## config.mk

```make
export PLATFORM = asap7
export DESIGN_NAME = vga_fb_arbiter_flat
export DESIGN_NICKNAME = d
export VERILOG_FILES = /design/src/rtl/vga_fb_arbiter_if.sv /design/src/rtl/vga_fb_arbiter.sv /design/src/flat_wrapper.sv
export SDC_FILE = /design/constraint.sdc
export NUM_CORES = 1
export LEC_CHECK = 0
export BUFFER_PORTS_ARGS = -buffer_cell BUFx2_ASAP7_75t_R
export CAP_MARGIN = 5
export CELL_PAD_IN_SITES_DETAIL_PLACEMENT = 1
export CELL_PAD_IN_SITES_GLOBAL_PLACEMENT = 1
export CORE_ASPECT_RATIO = 0.5
export CORE_UTILIZATION = 45
export CORNER = BC
export DETAILED_ROUTE_END_ITERATION = 8
export GPL_TIMING_DRIVEN = 0
export PLACE_DENSITY_LB_ADDON = 0.08
export RECOVER_POWER = 50
export SLEW_MARGIN = 5
export SYNTH_ARGS = -nofsm -noshare
export SYNTH_HDL_FRONTEND = slang
export SYNTH_SLANG_ARGS = --single-unit
```

## constraint.sdc

```tcl
# times in ps, capacitances in fF
create_clock -name clk -period 270 [get_ports clk]
set_input_delay 0 -clock clk [delete_from_list [all_inputs] [get_ports clk]]
set_output_delay 0 -clock clk [all_outputs]
set_load 1 [all_outputs]
```

## src/rtl/vga_fb_arbiter_if.sv

```systemverilog
// Frame-buffer arbiter bus: display stream, two writers, BRAM port.
// slave = arbiter side, master = timing generator / writers / BRAM side.
interface vga_fb_arbiter_if #(
  parameter int AW = 20,
  parameter int DW = 8
);
  logic          frame_sync;
  logic          pix_rd;
  logic [DW-1:0] pix_data;
  logic          pix_valid;
  logic          underrun;
  logic          w0_req;
  logic          w1_req;
  logic [AW-1:0] w0_addr;
  logic [AW-1:0] w1_addr;
  logic [DW-1:0] w0_data;
  logic [DW-1:0] w1_data;
  logic          w0_gnt;
  logic          w1_gnt;
  logic          mem_en;
  logic          mem_we;
  logic [AW-1:0] mem_addr;
  logic [DW-1:0] mem_wdata;
  logic [DW-1:0] mem_rdata;

  modport slave (
    input  frame_sync, pix_rd,
    input  w0_req, w1_req,
    input  w0_addr, w1_addr,
    input  w0_data, w1_data,
    input  mem_rdata,
    output pix_data, pix_valid, underrun,
    output w0_gnt, w1_gnt,
    output mem_en, mem_we,
    output mem_addr, mem_wdata
  );

  modport master (
    output frame_sync, pix_rd,
    output w0_req, w1_req,
    output w0_addr, w1_addr,
    output w0_data, w1_data,
    output mem_rdata,
    input  pix_data, pix_valid, underrun,
    input  w0_gnt, w1_gnt,
    input  mem_en, mem_we,
    input  mem_addr, mem_wdata
  );
endinterface

```

## src/rtl/vga_fb_arbiter.sv

```systemverilog
// Single-port frame-buffer arbiter: scanout prefetch FIFO plus two writers.
// Define VGA_ARB_RR_EN for round-robin writers; default is w0 over w1.
module vga_fb_arbiter #(
  parameter int AW    = 20,
  parameter int DW    = 8,
  parameter int DEPTH = 8,
  parameter int NPIX  = 786432
) (
  input  logic clk,
  input  logic rst_n,
  vga_fb_arbiter_if.slave bus
);
  localparam int PW = $clog2(DEPTH);
  localparam int CW = PW + 1;
  localparam logic [CW-1:0] FULL = CW'(DEPTH);
  localparam logic [CW-1:0] HALF = CW'(DEPTH / 2);
  localparam logic [AW-1:0] LAST = AW'(NPIX - 1);

  typedef enum logic [1:0] {
    FLUSH, PRIME, RUN, DONE
  } state_t;

  state_t        state_q, state_d;
  logic [DW-1:0] fifo_q [DEPTH];
  logic [PW-1:0] rd_ptr_q, rd_ptr_d;
  logic [PW-1:0] wr_ptr_q, wr_ptr_d;
  logic [CW-1:0] count_q, count_d;
  logic [CW-1:0] fill;
  logic          inflight_q, inflight_d;
  logic          underrun_q, underrun_d;
  logic [AW-1:0] scan_q, scan_d;
  logic          wreq, do_rd, do_wr, sel1;
  logic          push, pop, empty;

`ifdef VGA_ARB_RR_EN
  logic last_q, last_d;
  assign sel1 = bus.w1_req & (~bus.w0_req | ~last_q);
  assign last_d = do_wr ? sel1 : last_q;
`else
  assign sel1 = ~bus.w0_req;
`endif

  assign fill  = count_q + CW'(inflight_q);
  assign wreq  = bus.w0_req | bus.w1_req;
  assign empty = (count_q == '0);

  always_comb begin
    do_rd = 1'b0;
    do_wr = 1'b0;
    unique case (state_q)
      FLUSH: ;
      PRIME: do_rd = (fill < FULL);
      RUN: begin
        if (fill < HALF)  do_rd = 1'b1;
        else if (wreq)    do_wr = 1'b1;
        else              do_rd = (fill < FULL);
      end
      DONE:  do_wr = wreq;
      default: ;
    endcase
  end

  assign bus.w0_gnt    = do_wr & ~sel1;
  assign bus.w1_gnt    = do_wr & sel1;
  assign bus.mem_en    = do_rd | do_wr;
  assign bus.mem_we    = do_wr;
  assign bus.mem_addr  = do_wr ? (sel1 ? bus.w1_addr : bus.w0_addr)
                       : (do_rd ? scan_q : '0);
  assign bus.mem_wdata = do_wr ? (sel1 ? bus.w1_data : bus.w0_data) : '0;
  assign bus.pix_valid = ~empty;
  assign bus.pix_data  = empty ? '0 : fifo_q[rd_ptr_q];
  assign bus.underrun  = underrun_q;

  // Read data landing in the frame_sync cycle belongs to the old frame.
  assign push = inflight_q & ~bus.frame_sync;
  assign pop  = bus.pix_rd & ~empty;

  always_comb begin
    rd_ptr_d   = rd_ptr_q + PW'(pop);
    wr_ptr_d   = wr_ptr_q + PW'(push);
    count_d    = count_q + CW'(push) - CW'(pop);
    inflight_d = do_rd;
    scan_d     = (do_rd && scan_q != LAST) ? scan_q + AW'(1) : scan_q;
    underrun_d = underrun_q | (bus.pix_rd & empty);
    state_d    = state_q;
    unique case (state_q)
      FLUSH: state_d = PRIME;
      PRIME: begin
        if (do_rd && scan_q == LAST) state_d = DONE;
        else if (fill == FULL)       state_d = RUN;
      end
      RUN:   if (do_rd && scan_q == LAST) state_d = DONE;
      DONE:  ;
      default: state_d = FLUSH;
    endcase
    if (state_q == FLUSH || bus.frame_sync) begin
      rd_ptr_d   = '0;
      wr_ptr_d   = '0;
      count_d    = '0;
      inflight_d = 1'b0;
      scan_d     = '0;
    end
    if (bus.frame_sync) begin
      state_d    = FLUSH;
      underrun_d = 1'b0;
    end
  end

  always_ff @(posedge clk) begin
    if (push) fifo_q[wr_ptr_q] <= bus.mem_rdata;
  end

  always_ff @(posedge clk or negedge rst_n) begin
    if (!rst_n) begin
      state_q    <= FLUSH;
      rd_ptr_q   <= '0;
      wr_ptr_q   <= '0;
      count_q    <= '0;
      inflight_q <= 1'b0;
      underrun_q <= 1'b0;
      scan_q     <= '0;
`ifdef VGA_ARB_RR_EN
      last_q     <= 1'b1;
`endif
    end else begin
      state_q    <= state_d;
      rd_ptr_q   <= rd_ptr_d;
      wr_ptr_q   <= wr_ptr_d;
      count_q    <= count_d;
      inflight_q <= inflight_d;
      underrun_q <= underrun_d;
      scan_q     <= scan_d;
`ifdef VGA_ARB_RR_EN
      last_q     <= last_d;
`endif
    end
  end
endmodule

```

## src/flat_wrapper.sv

```systemverilog
// flat-port wrapper written by rule: the top's interface ports become plain ports
module vga_fb_arbiter_flat 
#(
  parameter int AW    = 20,
  parameter int DW    = 8,
  parameter int DEPTH = 8,
  parameter int NPIX  = 786432
)
  (clk, rst_n, bus_frame_sync, bus_pix_rd, bus_w0_req, bus_w1_req, bus_w0_addr, bus_w1_addr, bus_w0_data, bus_w1_data, bus_mem_rdata, bus_pix_data, bus_pix_valid, bus_underrun, bus_w0_gnt, bus_w1_gnt, bus_mem_en, bus_mem_we, bus_mem_addr, bus_mem_wdata);
  vga_fb_arbiter_if #(.AW(AW), .DW(DW)) bus_i ();
  input  logic clk;
  input  logic rst_n;
  input wire logic [$bits(bus_i.frame_sync)-1:0] bus_frame_sync;
  input wire logic [$bits(bus_i.pix_rd)-1:0] bus_pix_rd;
  input wire logic [$bits(bus_i.w0_req)-1:0] bus_w0_req;
  input wire logic [$bits(bus_i.w1_req)-1:0] bus_w1_req;
  input wire logic [$bits(bus_i.w0_addr)-1:0] bus_w0_addr;
  input wire logic [$bits(bus_i.w1_addr)-1:0] bus_w1_addr;
  input wire logic [$bits(bus_i.w0_data)-1:0] bus_w0_data;
  input wire logic [$bits(bus_i.w1_data)-1:0] bus_w1_data;
  input wire logic [$bits(bus_i.mem_rdata)-1:0] bus_mem_rdata;
  output wire logic [$bits(bus_i.pix_data)-1:0] bus_pix_data;
  output wire logic [$bits(bus_i.pix_valid)-1:0] bus_pix_valid;
  output wire logic [$bits(bus_i.underrun)-1:0] bus_underrun;
  output wire logic [$bits(bus_i.w0_gnt)-1:0] bus_w0_gnt;
  output wire logic [$bits(bus_i.w1_gnt)-1:0] bus_w1_gnt;
  output wire logic [$bits(bus_i.mem_en)-1:0] bus_mem_en;
  output wire logic [$bits(bus_i.mem_we)-1:0] bus_mem_we;
  output wire logic [$bits(bus_i.mem_addr)-1:0] bus_mem_addr;
  output wire logic [$bits(bus_i.mem_wdata)-1:0] bus_mem_wdata;
  assign bus_i.frame_sync = bus_frame_sync;
  assign bus_i.pix_rd = bus_pix_rd;
  assign bus_i.w0_req = bus_w0_req;
  assign bus_i.w1_req = bus_w1_req;
  assign bus_i.w0_addr = bus_w0_addr;
  assign bus_i.w1_addr = bus_w1_addr;
  assign bus_i.w0_data = bus_w0_data;
  assign bus_i.w1_data = bus_w1_data;
  assign bus_i.mem_rdata = bus_mem_rdata;
  assign bus_pix_data = bus_i.pix_data;
  assign bus_pix_valid = bus_i.pix_valid;
  assign bus_underrun = bus_i.underrun;
  assign bus_w0_gnt = bus_i.w0_gnt;
  assign bus_w1_gnt = bus_i.w1_gnt;
  assign bus_mem_en = bus_i.mem_en;
  assign bus_mem_we = bus_i.mem_we;
  assign bus_mem_addr = bus_i.mem_addr;
  assign bus_mem_wdata = bus_i.mem_wdata;
  vga_fb_arbiter #(.AW(AW), .DW(DW), .DEPTH(DEPTH), .NPIX(NPIX)) u_core (.clk(clk), .rst_n(rst_n), .bus(bus_i));
endmodule
```

## asap7_excerpts/config.mk

```make
# From asap7/config.mk (excerpt)
# A value set with ?= is a default, which the design's own settings replace.
export DONT_USE_CELLS          = *x1p*_ASAP7* *xp*_ASAP7*
export DONT_USE_CELLS          += SDF* ICG*
export IO_PLACER_H             ?= M4
export IO_PLACER_V             ?= M5
export PLACE_DENSITY ?= 0.60
export MIN_ROUTING_LAYER       ?= M2
export MIN_CLK_ROUTING_LAYER   ?= M4
export MAX_ROUTING_LAYER       ?= M7
```

## asap7_excerpts/tech.lef

```lef
# From asap7/lef/asap7_tech_1x_201209.lef (excerpt)
LAYER M1
  TYPE ROUTING ;
  DIRECTION VERTICAL ;
  PITCH 0.036 ;
  WIDTH 0.018 ;
END M1
LAYER M2
  TYPE ROUTING ;
  DIRECTION HORIZONTAL ;
  WIDTH 0.018 ;
  PITCH 0.045 0.036 ;
END M2
LAYER M3
  TYPE ROUTING ;
  DIRECTION VERTICAL ;
  PITCH 0.036 ;
  WIDTH 0.018 ;
END M3
LAYER M4
  TYPE ROUTING ;
  DIRECTION HORIZONTAL ;
  PITCH 0.048 ;
  WIDTH 0.024 ;
END M4
LAYER M5
  TYPE ROUTING ;
  DIRECTION VERTICAL ;
  PITCH 0.048 ;
  WIDTH 0.024 ;
END M5
LAYER M6
  TYPE ROUTING ;
  DIRECTION HORIZONTAL ;
  PITCH 0.064 ;
  WIDTH 0.032 ;
END M6
LAYER M7
  TYPE ROUTING ;
  DIRECTION VERTICAL ;
  PITCH 0.064 ;
  WIDTH 0.032 ;
  TYPE ROUTING ;
  DIRECTION VERTICAL ;
END M7
# From asap7/lef/asap7sc7p5t_28_R_1x_220121a.lef (excerpt)
SITE asap7sc7p5t
  CLASS CORE ;
  SIZE 0.054 BY 0.270 ;
END asap7sc7p5t
```

## asap7_excerpts/setRC.tcl

```tcl
# From asap7/setRC.tcl (excerpt)
# Resistance in kohm and capacitance in fF, per um of wire. Final timing uses extracted values instead.
set_layer_rc -layer M2 -resistance 4.62311E-02 -capacitance 1.84542E-01
set_layer_rc -layer M3 -resistance 3.63251E-02 -capacitance 1.53955E-01
set_layer_rc -layer M4 -resistance 2.03083E-02 -capacitance 1.89434E-01
set_layer_rc -layer M5 -resistance 1.93005E-02 -capacitance 1.71593E-01
set_layer_rc -layer M6 -resistance 1.18619E-02 -capacitance 1.76146E-01
set_layer_rc -layer M7 -resistance 1.25311E-02 -capacitance 1.47030E-01
set_wire_rc -signal -resistance 3.23151E-02 -capacitance 1.73323E-01
set_wire_rc -clock -resistance 5.13971E-02 -capacitance 1.44549E-01
```

## asap7_excerpts/cells.lib

```liberty
/* Parts of the Liberty data used for synthesis and timing (excerpt, values as in the source). It
   holds, for a selection of cell families, the type with the most total area after synthesis of the
   first run. Some cells of the worst setup path after layout of the first run are included. Some of
   that path's arcs have their delay table, with only the index points near the path's slews and
   loads. Where several tables fit an arc's edges, the slowest sets its delay; tables that set no
   delay on this path are left out. Further tables are examples, with their first few index points
   only. All files have the units and conditions of the first. Everything else is left out. */
/* asap7/lib/NLDM/asap7sc7p5t_AO_RVT_FF_nldm_211120.lib.gz */
library (asap7sc7p5t_AO_RVT_FF_nldm_211120) {
  delay_model : table_lookup;
  capacitive_load_unit (1,ff);
  leakage_power_unit : "1pW";
  time_unit : "1ps";
  voltage_unit : "1V";
  nom_temperature : 0;
  nom_voltage : 0.77;
  operating_conditions (PVT_0P77V_0C) {
    process : 1;
    temperature : 0;
    voltage : 0.77;
  }
  lu_table_template (delay_template_7x7_x1) {
    variable_1 : input_net_transition;
    variable_2 : total_output_net_capacitance;
  }
  cell (AO211x2_ASAP7_75t_R) {
    area : 0.23328;
    pin (Y) {
      direction : output;
      function : "(A1 * A2) + (B) + (C)";
      max_capacitance : 92.16;
      timing () {
        related_pin : "B";
        timing_sense : positive_unate;
        timing_type : combinational;
        when : "(A1 * !A2 * !C)";
        cell_rise (delay_template_7x7_x1) {
          index_1 ("5, 10, 20");
          index_2 ("1.44, 2.88, 5.76");
          values ( \
            "17.3594, 19.9126, 24.2706", \
            "18.7675, 21.3153, 25.663", \
            "21.8675, 24.4026, 28.7498" \
          );
        }
      }
    }
    pin (A1) {
      direction : input;
      capacitance : 0.99904;
    }
    pin (A2) {
      direction : input;
      capacitance : 0.946684;
    }
    pin (B) {
      direction : input;
      capacitance : 0.903784;
    }
    pin (C) {
      direction : input;
      capacitance : 0.944065;
    }
  }
}
/* asap7/lib/NLDM/asap7sc7p5t_INVBUF_RVT_FF_nldm_220122.lib.gz */
library (asap7sc7p5t_INVBUF_RVT_FF_nldm_211120) {
  lu_table_template (delay_template_7x7_x1) {
    variable_1 : input_net_transition;
    variable_2 : total_output_net_capacitance;
  }
  cell (BUFx2_ASAP7_75t_R) {
    area : 0.0729;
    pin (Y) {
      direction : output;
      function : "A";
      max_capacitance : 92.16;
      timing () {
        related_pin : "A";
        timing_sense : positive_unate;
        timing_type : combinational;
        cell_rise (delay_template_7x7_x1) {
          index_1 ("10, 20, 40");
          index_2 ("1.44, 2.88");
          values ( \
            "14.375, 16.6819", \
            "17.1077, 19.4002", \
            "20.8177, 23.184" \
          );
        }
      }
    }
    pin (A) {
      direction : input;
      capacitance : 0.577042;
    }
  }
}
/* asap7/lib/NLDM/asap7sc7p5t_OA_RVT_FF_nldm_211120.lib.gz */
library (asap7sc7p5t_OA_RVT_FF_nldm_211120) {
  lu_table_template (delay_template_7x7_x1) {
    variable_1 : input_net_transition;
    variable_2 : total_output_net_capacitance;
  }
  cell (OA21x2_ASAP7_75t_R) {
    area : 0.10206;
    leakage_power () {
      value : 118.393;
    }
    pin (Y) {
      direction : output;
      function : "(A1 * B) + (A2 * B)";
      max_capacitance : 92.16;
    }
    pin (A1) {
      direction : input;
      capacitance : 0.618357;
    }
    pin (A2) {
      direction : input;
      capacitance : 0.64849;
    }
    pin (B) {
      direction : input;
      capacitance : 0.636321;
    }
  }
  cell (OAI22x1_ASAP7_75t_R) {
    area : 0.1458;
    pin (Y) {
      direction : output;
      function : "(!A1 * !A2) + (!B1 * !B2)";
      max_capacitance : 46.08;
      timing () {
        related_pin : "B2";
        timing_sense : negative_unate;
        timing_type : combinational;
        when : "(A1 * A2 * !B1)";
        cell_rise (delay_template_7x7_x1) {
          index_1 ("5, 10, 20");
          index_2 ("0.72, 1.44");
          values ( \
            "9.09198, 10.9648", \
            "10.5679, 12.4544", \
            "13.3828, 15.5821" \
          );
        }
      }
    }
    pin (A1) {
      direction : input;
      capacitance : 1.19764;
    }
    pin (A2) {
      direction : input;
      capacitance : 1.33519;
    }
    pin (B1) {
      direction : input;
      capacitance : 1.10439;
    }
    pin (B2) {
      direction : input;
      capacitance : 1.24926;
    }
  }
}
/* asap7/lib/NLDM/asap7sc7p5t_SIMPLE_RVT_FF_nldm_211120.lib.gz */
library (asap7sc7p5t_SIMPLE_RVT_FF_nldm_250407) {
  lu_table_template (delay_template_7x7) {
    variable_1 : input_net_transition;
    variable_2 : total_output_net_capacitance;
  }
  cell (NAND2x1_ASAP7_75t_R) {
    area : 0.08748;
    cell_leakage_power : 73.0228;
    leakage_power () {
      value : 73.0228;
    }
    pin (Y) {
      direction : output;
      function : "(!A) + (!B)";
      max_capacitance : 46.08;
    }
    pin (A) {
      direction : input;
      capacitance : 1.07898;
    }
    pin (B) {
      direction : input;
      capacitance : 1.08055;
    }
  }
  cell (NOR2x1_ASAP7_75t_R) {
    area : 0.08748;
    cell_leakage_power : 45.8729;
    leakage_power () {
      value : 45.8729;
    }
    pin (Y) {
      direction : output;
      function : "(!A * !B)";
      max_capacitance : 46.08;
    }
    pin (A) {
      direction : input;
      capacitance : 1.08944;
    }
    pin (B) {
      direction : input;
      capacitance : 1.10419;
    }
  }
  cell (OR4x2_ASAP7_75t_R) {
    area : 0.11664;
    pin (Y) {
      direction : output;
      function : "(A) + (B) + (C) + (D)";
      max_capacitance : 92.16;
      timing () {
        related_pin : "C";
        timing_sense : positive_unate;
        timing_type : combinational;
        cell_fall (delay_template_7x7) {
          index_1 ("5, 10");
          index_2 ("1.44, 2.88, 5.76, 11.52");
          values ( \
            "31.1404, 34.4198, 39.6615, 48.251", \
            "32.0426, 35.3186, 40.5636, 49.1541" \
          );
        }
      }
    }
    pin (A) {
      direction : input;
      capacitance : 0.656953;
    }
    pin (B) {
      direction : input;
      capacitance : 0.61397;
    }
    pin (C) {
      direction : input;
      capacitance : 0.611683;
    }
    pin (D) {
      direction : input;
      capacitance : 0.629715;
    }
  }
  cell (XNOR2x2_ASAP7_75t_R) {
    area : 0.16038;
    pin (Y) {
      direction : output;
      function : "(A * B) + (!A * !B)";
      max_capacitance : 92.16;
      timing () {
        related_pin : "B";
        timing_sense : non_unate;
        timing_type : combinational;
        cell_rise (delay_template_7x7) {
          index_1 ("5, 10, 20");
          index_2 ("1.44, 2.88");
          values ( \
            "20.2804, 22.5535", \
            "21.748, 24.0141", \
            "24.3823, 26.647" \
          );
        }
      }
    }
    pin (A) {
      direction : input;
      capacitance : 1.08224;
    }
    pin (B) {
      direction : input;
      capacitance : 1.01434;
    }
  }
}
/* asap7/lib/NLDM/asap7sc7p5t_SEQ_RVT_FF_nldm_220123.lib */
library (asap7sc7p5t_SEQ_RVT_FF_nldm_220123) {
  lu_table_template (delay_template_7x7) {
    variable_1 : input_net_transition;
    variable_2 : total_output_net_capacitance;
  }
  power_lut_template (passive_power_template_7x1) {
    variable_1 : input_transition_time;
  }
  cell (DFFASRHQNx1_ASAP7_75t_R) {
    area : 0.37908;
    pin (QN) {
      direction : output;
      function : "IQN";
      max_capacitance : 46.08;
      timing () {
        related_pin : "CLK";
        timing_sense : non_unate;
        timing_type : rising_edge;
        cell_fall (delay_template_7x7) {
          index_1 ("20, 40, 80");
          index_2 ("0.72, 1.44");
          values ( \
            "40.8568, 44.7739", \
            "45.0069, 48.9207", \
            "50.5199, 54.4289" \
          );
        }
      }
    }
    pin (CLK) {
      direction : input;
      capacitance : 0.503152;
    }
    pin (D) {
      direction : input;
      capacitance : 0.623429;
    }
    pin (RESETN) {
      direction : input;
      capacitance : 0.802909;
    }
    pin (SETN) {
      direction : input;
      capacitance : 1.16446;
    }
    ff (IQN,IQNN) {
      clear : "!SETN";
      clocked_on : "CLK";
      next_state : "!D";
      preset : "!RESETN";
    }
  }
  cell (DFFHQNx1_ASAP7_75t_R) {
    area : 0.2916;
    leakage_power () {
      value : 150.698;
    }
    pin (QN) {
      direction : output;
      function : "IQN";
      max_capacitance : 46.08;
    }
    pin (CLK) {
      direction : input;
      capacitance : 0.52201;
      internal_power () {
        when : "(!D * !QN)";
        fall_power (passive_power_template_7x1) {
          index_1 ("5, 10");
          values ( \
            "0.729938, 0.724046" \
          );
        }
      }
    }
    pin (D) {
      direction : input;
      capacitance : 0.62135;
    }
    ff (IQN,IQNN) {
      clocked_on : "CLK";
      next_state : "!D";
    }
  }
}
```

**The excerpt's cells in the synthesized netlist of the first run**

Cells by type:

| library cell | count | area of all instances (um2) |
|---|---|---|
| DFFHQNx1 | 64 | 18.662 |
| DFFASRHQNx1 | 34 | 12.889 |
| NAND2x1 | 103 | 9.010 |
| OA21x2 | 65 | 6.634 |
| NOR2x1 | 52 | 4.549 |
| BUFx2 | 43 | 3.135 |
| OAI22x1 | 21 | 3.062 |
| XNOR2x2 | 6 | 0.962 |
| AO211x2 | 2 | 0.467 |
| OR4x2 | 1 | 0.117 |
| other types (24) | 292 | 24.844 |
| all cells | 683 | 84.331 |

**Cell delays on the worst setup path of the routed design of the first run**

With extracted wires. A load is pins plus wire; the timer also models wire resistance, so a delay can differ from the table's value at that load.

- Kind: flip-flop to output port
- Clock arrival at the launching flip-flop: 48.8 ps

Arcs:

| library cell | pins | edge in and out | input wire delay (ps) | slew at the input (ps) | load (fF) | arc delay (ps) | arrival at the output (ps) |
|---|---|---|---|---|---|---|---|
| DFFASRHQNx1 | CLK to QN | rise to fall | 0.0 | 21.3 | 1.41 | 44.8 | 93.6 |
| BUFx6f | A to Y | fall to fall | 0.1 | 18.8 | 4.34 | 16.6 | 110.4 |
| OR4x2 | C to Y | fall to fall | 0.8 | 8.2 | 3.44 | 35.9 | 147.0 |
| XNOR2x2 | B to Y | fall to rise | 0.4 | 17.9 | 2.06 | 24.8 | 172.2 |
| AO211x2 | B to Y | rise to rise | 0.2 | 11.0 | 1.64 | 19.4 | 191.7 |
| INVx1 | A to Y | rise to fall | 0.1 | 10.1 | 0.92 | 6.4 | 198.3 |
| OR3x1 | B to Y | fall to fall | 0.1 | 7.4 | 1.43 | 22.2 | 220.6 |
| BUFx6f | A to Y | fall to fall | 0.1 | 12.8 | 9.49 | 17.0 | 237.7 |
| BUFx6f | A to Y | fall to fall | 1.3 | 13.2 | 6.81 | 15.9 | 254.9 |
| OAI22x1 | B2 to Y | fall to rise | 1.2 | 10.7 | 0.88 | 11.2 | 267.3 |
| BUFx2 | A to Y | rise to rise | 0.1 | 17.8 | 1.58 | 16.7 | 284.1 |

- Data arrival time: 284.3 ps
- Data required time: 270.0 ps
- Slack: -14.3 ps

==> summary.md, run 1 <==
| Metric | Value |
|---|---|
| Max FO, Critical Path | `7` |
| CTS Buf Count | `9` |
| Power Density | `between 10,000 and 15,000 nW/um^2` |
| Worst hold path class | `in -> reg` |
| Starting Density | `0.4616` |
| WHS Endpoint | `u_core.wr_ptr_q[1]` |
| Chip Height | `between 10 and 15 um` |
| Root Buffer | `BUFx4` |
| DRC viols | `0` |
| Clock Sinks | `just under 100` |
| Vias in the first global route | `about 6,500` |
| Aggregate global routing overflow | `0` |
| Fin nets | `965` |
| Ys async rst share | `0.3469` |
| Synth area leaders | `DFFHQNx1 (22%), DFFASRHQNx1 (15%), NAND2x1 (11%), OA21x2 (7.9%), NOR2x1 (5.4%)` |
| Via/cell ratio | `roughly 6.8` |
| Largest family of logic cells by synthesized area | `simple AND/OR/NAND/NOR gates` |
| Worst Slack Setup Final | `-14.26 ps` |
| Type of origin of the critical path | `flip-flop` |
| Reg-to-reg startpoint | `u_core.count_q[1]` |
| N_diodes | `0` |
| Share of layout cells above drive strength 1 | `0.4187` |
| Clk pwr share | `0.323` |
| Status | `complete, but fails checks` |
| Adder and majority cell fraction of the synthesized area | `0.002420` |
| Most frequent cells in the layout | `BUFx2 (187), NAND2x1 (103), INVx1 (81)` |
| Hold Vio Cnt, Final | `0` |
| Layout Skew | `about 4.1 ps` |
| Crit Path Class | `reg -> out` |
| Synth area leader | `DFFHQNx1` |
| Final Cycle Share | `1.053` |
| Post-route ant nets | `0` |
| Largest net degree at the start of global routing | `35` |
| PortBufs | `between 100 and 150` |
| Synthesized flop and latch total | `98` |
| NetSw | `302.6 uW` |
| Max-Cap Viols | `0` |
| GPL Wtd Cong | `between 0.5 and 0.6` |
| Critical Path RT | `between 200 and 300 ps` |
| Clk buf depth | `2` |
| Flop pwr share | `0.480` |
| Hold Path Stages | `5` |
| Total track usage | `0.1029` |
| Rel. slew slack | `0.6450` |
| Fraction of the mapped netlist area in simple logic gates | `0.2765` |
| Setup crit end kind | `output pin` |
| Layout overhead on the synthesized area | `21.68%` |
| Cells after DPL | `around 900` |
| Final-report setup violation count | `31` |
| CTS tree | `built` |
| Post-synthesis xor/xnor area fraction | `0.02490` |
| Worst skew pair latency | `50 ps` |
| Failing checks | `setup timing` |
| Total power | `roughly 1.0 mW` |
| Compound-gate portion of the synthesized area | `0.2306` |
| Sw Ratio | `0.2892` |
| Combinational Power Share | `0.197` |
| Die width | `around 21 um` |
| Slew Viols, Final | `0` |
| RSZ-0062 raised after global routing | `yes` |
| Std-Cell Rows | `35` |
| DP HPWL | `1.506 mm` |
| Worst reg2reg endpoint | `u_core.count_q[2]` |
| Die ar. | `roughly 250 um^2` |
| Commonest non-fill, non-tap cell in the layout | `BUFx2` |
| Non-filler instance count after layout | `a little under 1,000` |
| Leak Pwr | `65.22 nW` |
| DR WL/cell | `~2.2 um` |
| Cells after synthesis | `between 600 and 700` |
| Flop-to-flop setup slack | `2 ps` |
| Hold path startpoint | `bus_frame_sync` |
| Drt pass-1 iters | `4` |
| Core area | `182.7 um^2` |
| Mapped Area | `about 84 um^2` |
| Post-synth cell types | `34` |
| Sequential-to-total area share from yosys stat | `0.3741` |
| I/O pin count | `112` |
| Synth top area share | `0.2213` |
| Internal power | `roughly 740 uW` |
| Reg clk slew, reported paths | `between 20 and 25 ps` |
| Syn. warnings | `1` |
| Drt initial violations | `132` |
| First-pass GRT wire length | `3.255 mm` |
| FF-to-FF path depth | `12` |
| Number of H-tree levels | `3` |
| Peak Freq | `3.518 GHz` |
| Syn Area/Cell | `0.1235 um^2` |
| Vias | `approximately 6,600` |
| Final non-filler cell area | `~100 um^2` |
| Top_reg_cell synth | `DFFHQNx1` |
| CP arrival | `284 ps` |
| WL final | `between 2 and 2.5 mm` |
| Fin crit period | `284.3 ps` |
| Slew @ Worst Pin | `approximately 110 ps` |
| Placed cell area | `95.83 um^2` |
| Max IR drop VDD | `around 3.4 mV` |
==> layout make-up <==
type,instances,area (um^2)
Tie cell,34,1.487
Clock buffer,11,1.473
Buffer,52,4.403
Sequential cell,98,31.55
Timing Repair Buffer,167,12.61
Multi-Input combinational cell,450,45.13
Inverter,82,3.616
Fill cell,1417,80.07
Clock inverter,4,0.3062
Tap cell,70,2.041
==> per-layer routing <==
metal  share of wire  global-route usage  vias to the layer above  wire length [um]
M1                 -                   -                     2647                 -
M2              0.40              0.2269                     3611               831
M3              0.46              0.2012                      319               966
M4              0.13             0.05858                       41               265
M5             0.012             0.01559                        0                26
M6                 0                   0                        0                 0
M7                 0                   0                        -                 0
==> cell usage after synthesis, types with 2 or more instances <==
cell,instances
NOR2x1,52
DFFASRHQNx1,34
XNOR2x2,6
AOI21x1,3
AND4x1,3
AO21x1,35
OA21x2,65
BUFx3,6
OR5x1,7
DFFHQNx1,64
BUFx2,43
INVx1,81
OR4x1,7
OR2x2,8
AND3x2,2
OAI22x1,21
AND3x1,27
OA211x2,36
BUFx6f,2
AO211x2,2
AND2x2,13
XOR2x2,6
NAND2x1,103
OAI21x1,11
OR3x1,37
==> logic make-up (layout without fill, tap and decap cells) <==
group	Yosys count	after routing
and+or+nand+nor	261	261
AOI/OAI and AO/OA	175	175
buffers and inverters	134	316
DFF	98	98
xor gates and xnor gates	13	13
adders and majority gates	1	1
other	1	34
==> worst max-delay path: stages, from the launching register on <==
cell and delay (ps):
DFFASRHQNx1 45, BUFx6f 17, OR4x2 36, XNOR2x2 25
AO211x2 19, INVx1 6, OR3x1 22, BUFx6f 17
BUFx6f 16, OAI22x1 11, BUFx2 17
==> stage by stage <==
stage          worst slack [ps]  setup TNS, ps  utilization  hold slack, ps
2_1_floorplan             28.32              0            -          -16.90
3_3_place_gp              13.08              0       0.5246           23.47
3_5_place_dp              11.69              0       0.5246           23.31
4_1_cts                  -17.53         -459.3       0.5560          0.1931
5_1_grt                  -22.14         -609.0       0.5617           1.330
6_report                 -14.26         -355.0       0.5617           1.535
==> timing repair <==
action,4_1_cts,5_1_grt
setup endpoints to repair,31,31
setup buffers,2,10
endpoints found under the hold margin,107,0
cloned,3,0
resized for setup,20,7
pin swaps,2,1
hold buffers,42,0
==> power by group through the flow <==
stage                     clock [mW]  sequential, mW  combinational, mW
final                          0.338           0.502              0.206
after global routing           0.355           0.503              0.215
after CTS                      0.341           0.502              0.203
after detailed placement           0           0.520              0.188
after global placement             0           0.520              0.187
after floorplan                    0           0.519              0.137
==> how the worst max path moves through the flow <==
stage,start,end,slack [ps],cells past startpoint
6_report,u_core.inflight_q,bus_mem_addr[5],-14,10
3_3_place_gp,u_core.count_q[0],u_core.count_q[2],13,10
5_1_grt,u_core.inflight_q,bus_mem_addr[5],-22,10
3_5_place_dp,u_core.count_q[0],u_core.count_q[2],12,10
4_1_cts,u_core.count_q[0],bus_mem_addr[6],-18,9
2_1_floorplan,u_core.count_q[0],u_core.count_q[2],28,10
==> state kept, by name (all words and copies together), names as in the netlist <==
register,cells
u_core.inflight_q,1
u_core.bus.underrun,1
u_core.wr_ptr_q,3
u_core.rd_ptr_q,3
u_core.state_q,2
u_core.fifo_q,64
u_core.scan_q,20
u_core.count_q,4
Note: power is estimated with default switching activity, not from simulation.
==> run 2, diff against run 1 <==
--- a/config.mk
+++ b/config.mk
@@ -7,15 +7,13 @@
 export LEC_CHECK = 0
 export BUFFER_PORTS_ARGS = -buffer_cell BUFx2_ASAP7_75t_R
 export CAP_MARGIN = 5
-export CELL_PAD_IN_SITES_DETAIL_PLACEMENT = 1
-export CELL_PAD_IN_SITES_GLOBAL_PLACEMENT = 1
 export CORE_ASPECT_RATIO = 0.5
-export CORE_UTILIZATION = 45
+export CORE_UTILIZATION = 52
 export CORNER = BC
+export CTS_CLUSTER_SIZE = 24
 export DETAILED_ROUTE_END_ITERATION = 8
 export GPL_TIMING_DRIVEN = 0
 export PLACE_DENSITY_LB_ADDON = 0.08
-export RECOVER_POWER = 50
 export SLEW_MARGIN = 5
 export SYNTH_ARGS = -nofsm -noshare
 export SYNTH_HDL_FRONTEND = slang
==> run 2 against run 1 <==
  * The run still ends with setup timing unresolved
  * Largest cell class unchanged
  * Clock power decreased by 11%
  * Flip-flop and latch count unchanged
  * Critical endpoint is now bus_mem_addr[4]
  * Core utilization increased by 7.8 points
  * Worst setup slack improved by 8.9 ps
==> summary.md, run 2 (synthesis results as in run 1) <==
| Metric | Value |
|---|---|
| GPL Wtd Cong | `between 0.5 and 0.6` |
| N_diodes | `0` |
| Share of layout cells above drive strength 1 | `0.4175` |
| Layout overhead on the synthesized area | `21.51%` |
| Max-Cap Viols | `0` |
| Via/cell ratio | `6.858` |
| Flop-to-flop setup slack | `roughly 9.4 ps` |
| Clk buf depth | `2` |
| Drt pass-1 iters | `5` |
| Critical Path RT | `between 200 and 300 ps` |
| Worst Slack Setup Final | `-5.354 ps` |
| Final Cycle Share | `1.020` |
| Clock Sinks | `just under 100` |
| DR WL M4 | `approximately 260 um` |
| I/O pin count | `around 110` |
| WL M2 | `~750 um` |
| Power Density | `9821 nW/um^2` |
| DR WL M3 | `approximately 850 um` |
| Slew Viols, Final | `0` |
| Core area | `around 160 um^2` |
| Worst reg2reg endpoint | `u_core.count_q[2]` |
| Vias in the first global route | `roughly 6,200` |
| Setup crit end kind | `output pin` |
| Reg-to-reg startpoint | `u_core.count_q[1]` |
| Fin crit period | `275.4 ps` |
| Aggregate global routing overflow | `0` |
| Starting Density | `0.5263` |
| Most frequent cells in the layout | `BUFx2 (167), NAND2x1 (102), INVx1 (81)` |
| Final-report setup violation count | `30` |
| CTS Buf Count | `9` |
| Max FO, Critical Path | `7` |
| Crit path max-delay cell type | `DFFASRHQNx1` |
| CTS tree | `built` |
| RSZ-0062 raised after global routing | `yes` |
| Root Buffer | `BUFx4` |
| Rel. slew slack | `0.6606` |
| Max IR drop VDD | `3.539 mV` |
| Leak Pwr | `about 66 nW` |
| Number of H-tree levels | `3` |
| Drt initial violations | `between 100 and 150` |
| Slew @ Worst Pin | `between 100 and 150 ps` |
| Type of origin of the critical path | `flip-flop` |
| Largest net degree at the start of global routing | `35` |
| Std-Cell Rows | `33` |
| PortBufs | `110` |
| Vias | `6,563` |
| Cells after DPL | `between 800 and 900` |
| Largest Register | `u_core.fifo_q` |
| Max FFs per register | `between 60 and 70` |
| Post-route ant nets | `0` |
| Slowest stage delay, CP | `48 ps` |
| Non-filler instance count after layout | `about 960` |
| Commonest non-fill, non-tap cell in the layout | `BUFx2` |
| Pre-CTS worst setup slack | `approximately 12 ps` |
| Chip Height | `between 10 and 15 um` |
| Worst hold path class | `in -> async` |
| Peak Freq | `around 3.6 GHz` |
| CP arrival | `around 280 ps` |
| Crit Path Class | `reg -> out` |
| First-pass GRT wire length | `around 3 mm` |
| DRC viols | `0` |
| Failing checks | `setup timing` |
| Die width | `approximately 20 um` |
| Hold Vio Cnt, Final | `0` |
| DR WL/cell | `1.980 um` |
| Worst skew pair latency | `51 ps` |
| Status | `complete, but fails checks` |
| DP HPWL | `1.369 mm` |
| WL final | `~1.9 mm` |
| Die ar. | `220.2 um^2` |
| Layout Skew | `5.022 ps` |
| Reg clk slew, reported paths | `approximately 23 ps` |
| Largest registers | `u_core.fifo_q x64, u_core.scan_q x20, u_core.count_q x4` |
| Total track usage | `0.1049` |
| FF-to-FF path depth | `11` |
| Fin nets | `roughly 960` |
| CP Cell Sequence | `OR4x2 -> XNOR2x2 -> AO211x2 -> INVx1 -> OR3x1 -> BUFx6f -> BUFx12f -> OAI22x1 -> BUFx3` |
[run 2: cell count changes in the layout (fill, tap and decap cells not counted), sizes merged]
cell	previous run	this run
INV	86	88
BUF	230	221
[run 2: power breakdown]
part	internal [mW]	switching, mW	leakage [nW]
clock	0.104	0.197	1.15
sequential	0.486	0.0161	11.9
combinational	0.110	0.0933	52.8
total	0.700	0.307	65.8
[run 2: worst max path at each step]
| stage | endpoint | from | cells after the start | slack (ps) |
|---|---|---|---|---|
| 2_1_floorplan | u_core.count_q[2] | u_core.count_q[0] | 10 | 28 |
| 3_3_place_gp | u_core.count_q[2] | u_core.count_q[0] | 10 | 14 |
| 3_5_place_dp | u_core.count_q[2] | u_core.count_q[0] | 10 | 12 |
| 4_1_cts | bus_mem_en | u_core.count_q[2] | 10 | -11 |
| 5_1_grt | bus_mem_addr[4] | u_core.count_q[1] | 9 | -14 |
| 6_report | bus_mem_addr[4] | u_core.count_q[1] | 9 | -5 |
[run 2: worst max-delay path: cells and delay by family, from the launching register on]
family | cells | cell delay [ps]
AND/OR/NAND/NOR | 2 | 62
buffers and inverters | 4 | 58
AO/OA/AOI/OAI | 2 | 30
flip-flops | 1 | 48
XOR/XNOR | 1 | 25
[run 2: timing repair]
action / in CTS / in global routing
hold buffers: 40 / 1
hold endpoints to repair: 107 / 1
cloned: 2 / 1
pin swaps: 2 / 24
setup endpoints to repair: 31 / 32
resized for setup: 26 / 26
setup buffers: 7 / 1
[run 2: area by class of cell]
class	count	area [um^2]
sequential	98	31.55
multi-input combinational	450	45.30
timing repair buffer	162	12.73
inverter	82	3.616
clock inverter	6	0.5103
tie	34	1.487
fill	915	57.75
clock buffer	10	1.035
tap	66	1.925
buffer	49	4.316
[run 2: metrics by stage]
| step | setup TNS, ps | power, mW | hold WS (ps) | util | cell area, um^2 |
|---|---|---|---|---|---|
| 2_1_floorplan | 0 | 0.6560 | -16.90 | - | 85.77 |
| 3_3_place_gp | 0 | 0.7054 | 22.96 | 0.5974 | 95.72 |
| 3_5_place_dp | 0 | 0.7067 | 23.47 | 0.5974 | 95.72 |
| 4_1_cts | -284.5 | 1.009 | 0.2250 | 0.6339 | 101.6 |
| 5_1_grt | -357.0 | 1.036 | 0.1983 | 0.6395 | 102.5 |
| 6_report | -107.4 | 1.006 | 0.3614 | 0.6395 | 102.5 |
[run 2: metal layers]
metal,vias to the layer above,share of wire,global-route usage
M5,2,0.012,0.01348
M1,2631,-,-
M7,-,0.0011,0
M3,370,0.45,0.1984
M2,3525,0.40,0.2382
M4,33,0.14,0.06219
M6,2,0,0
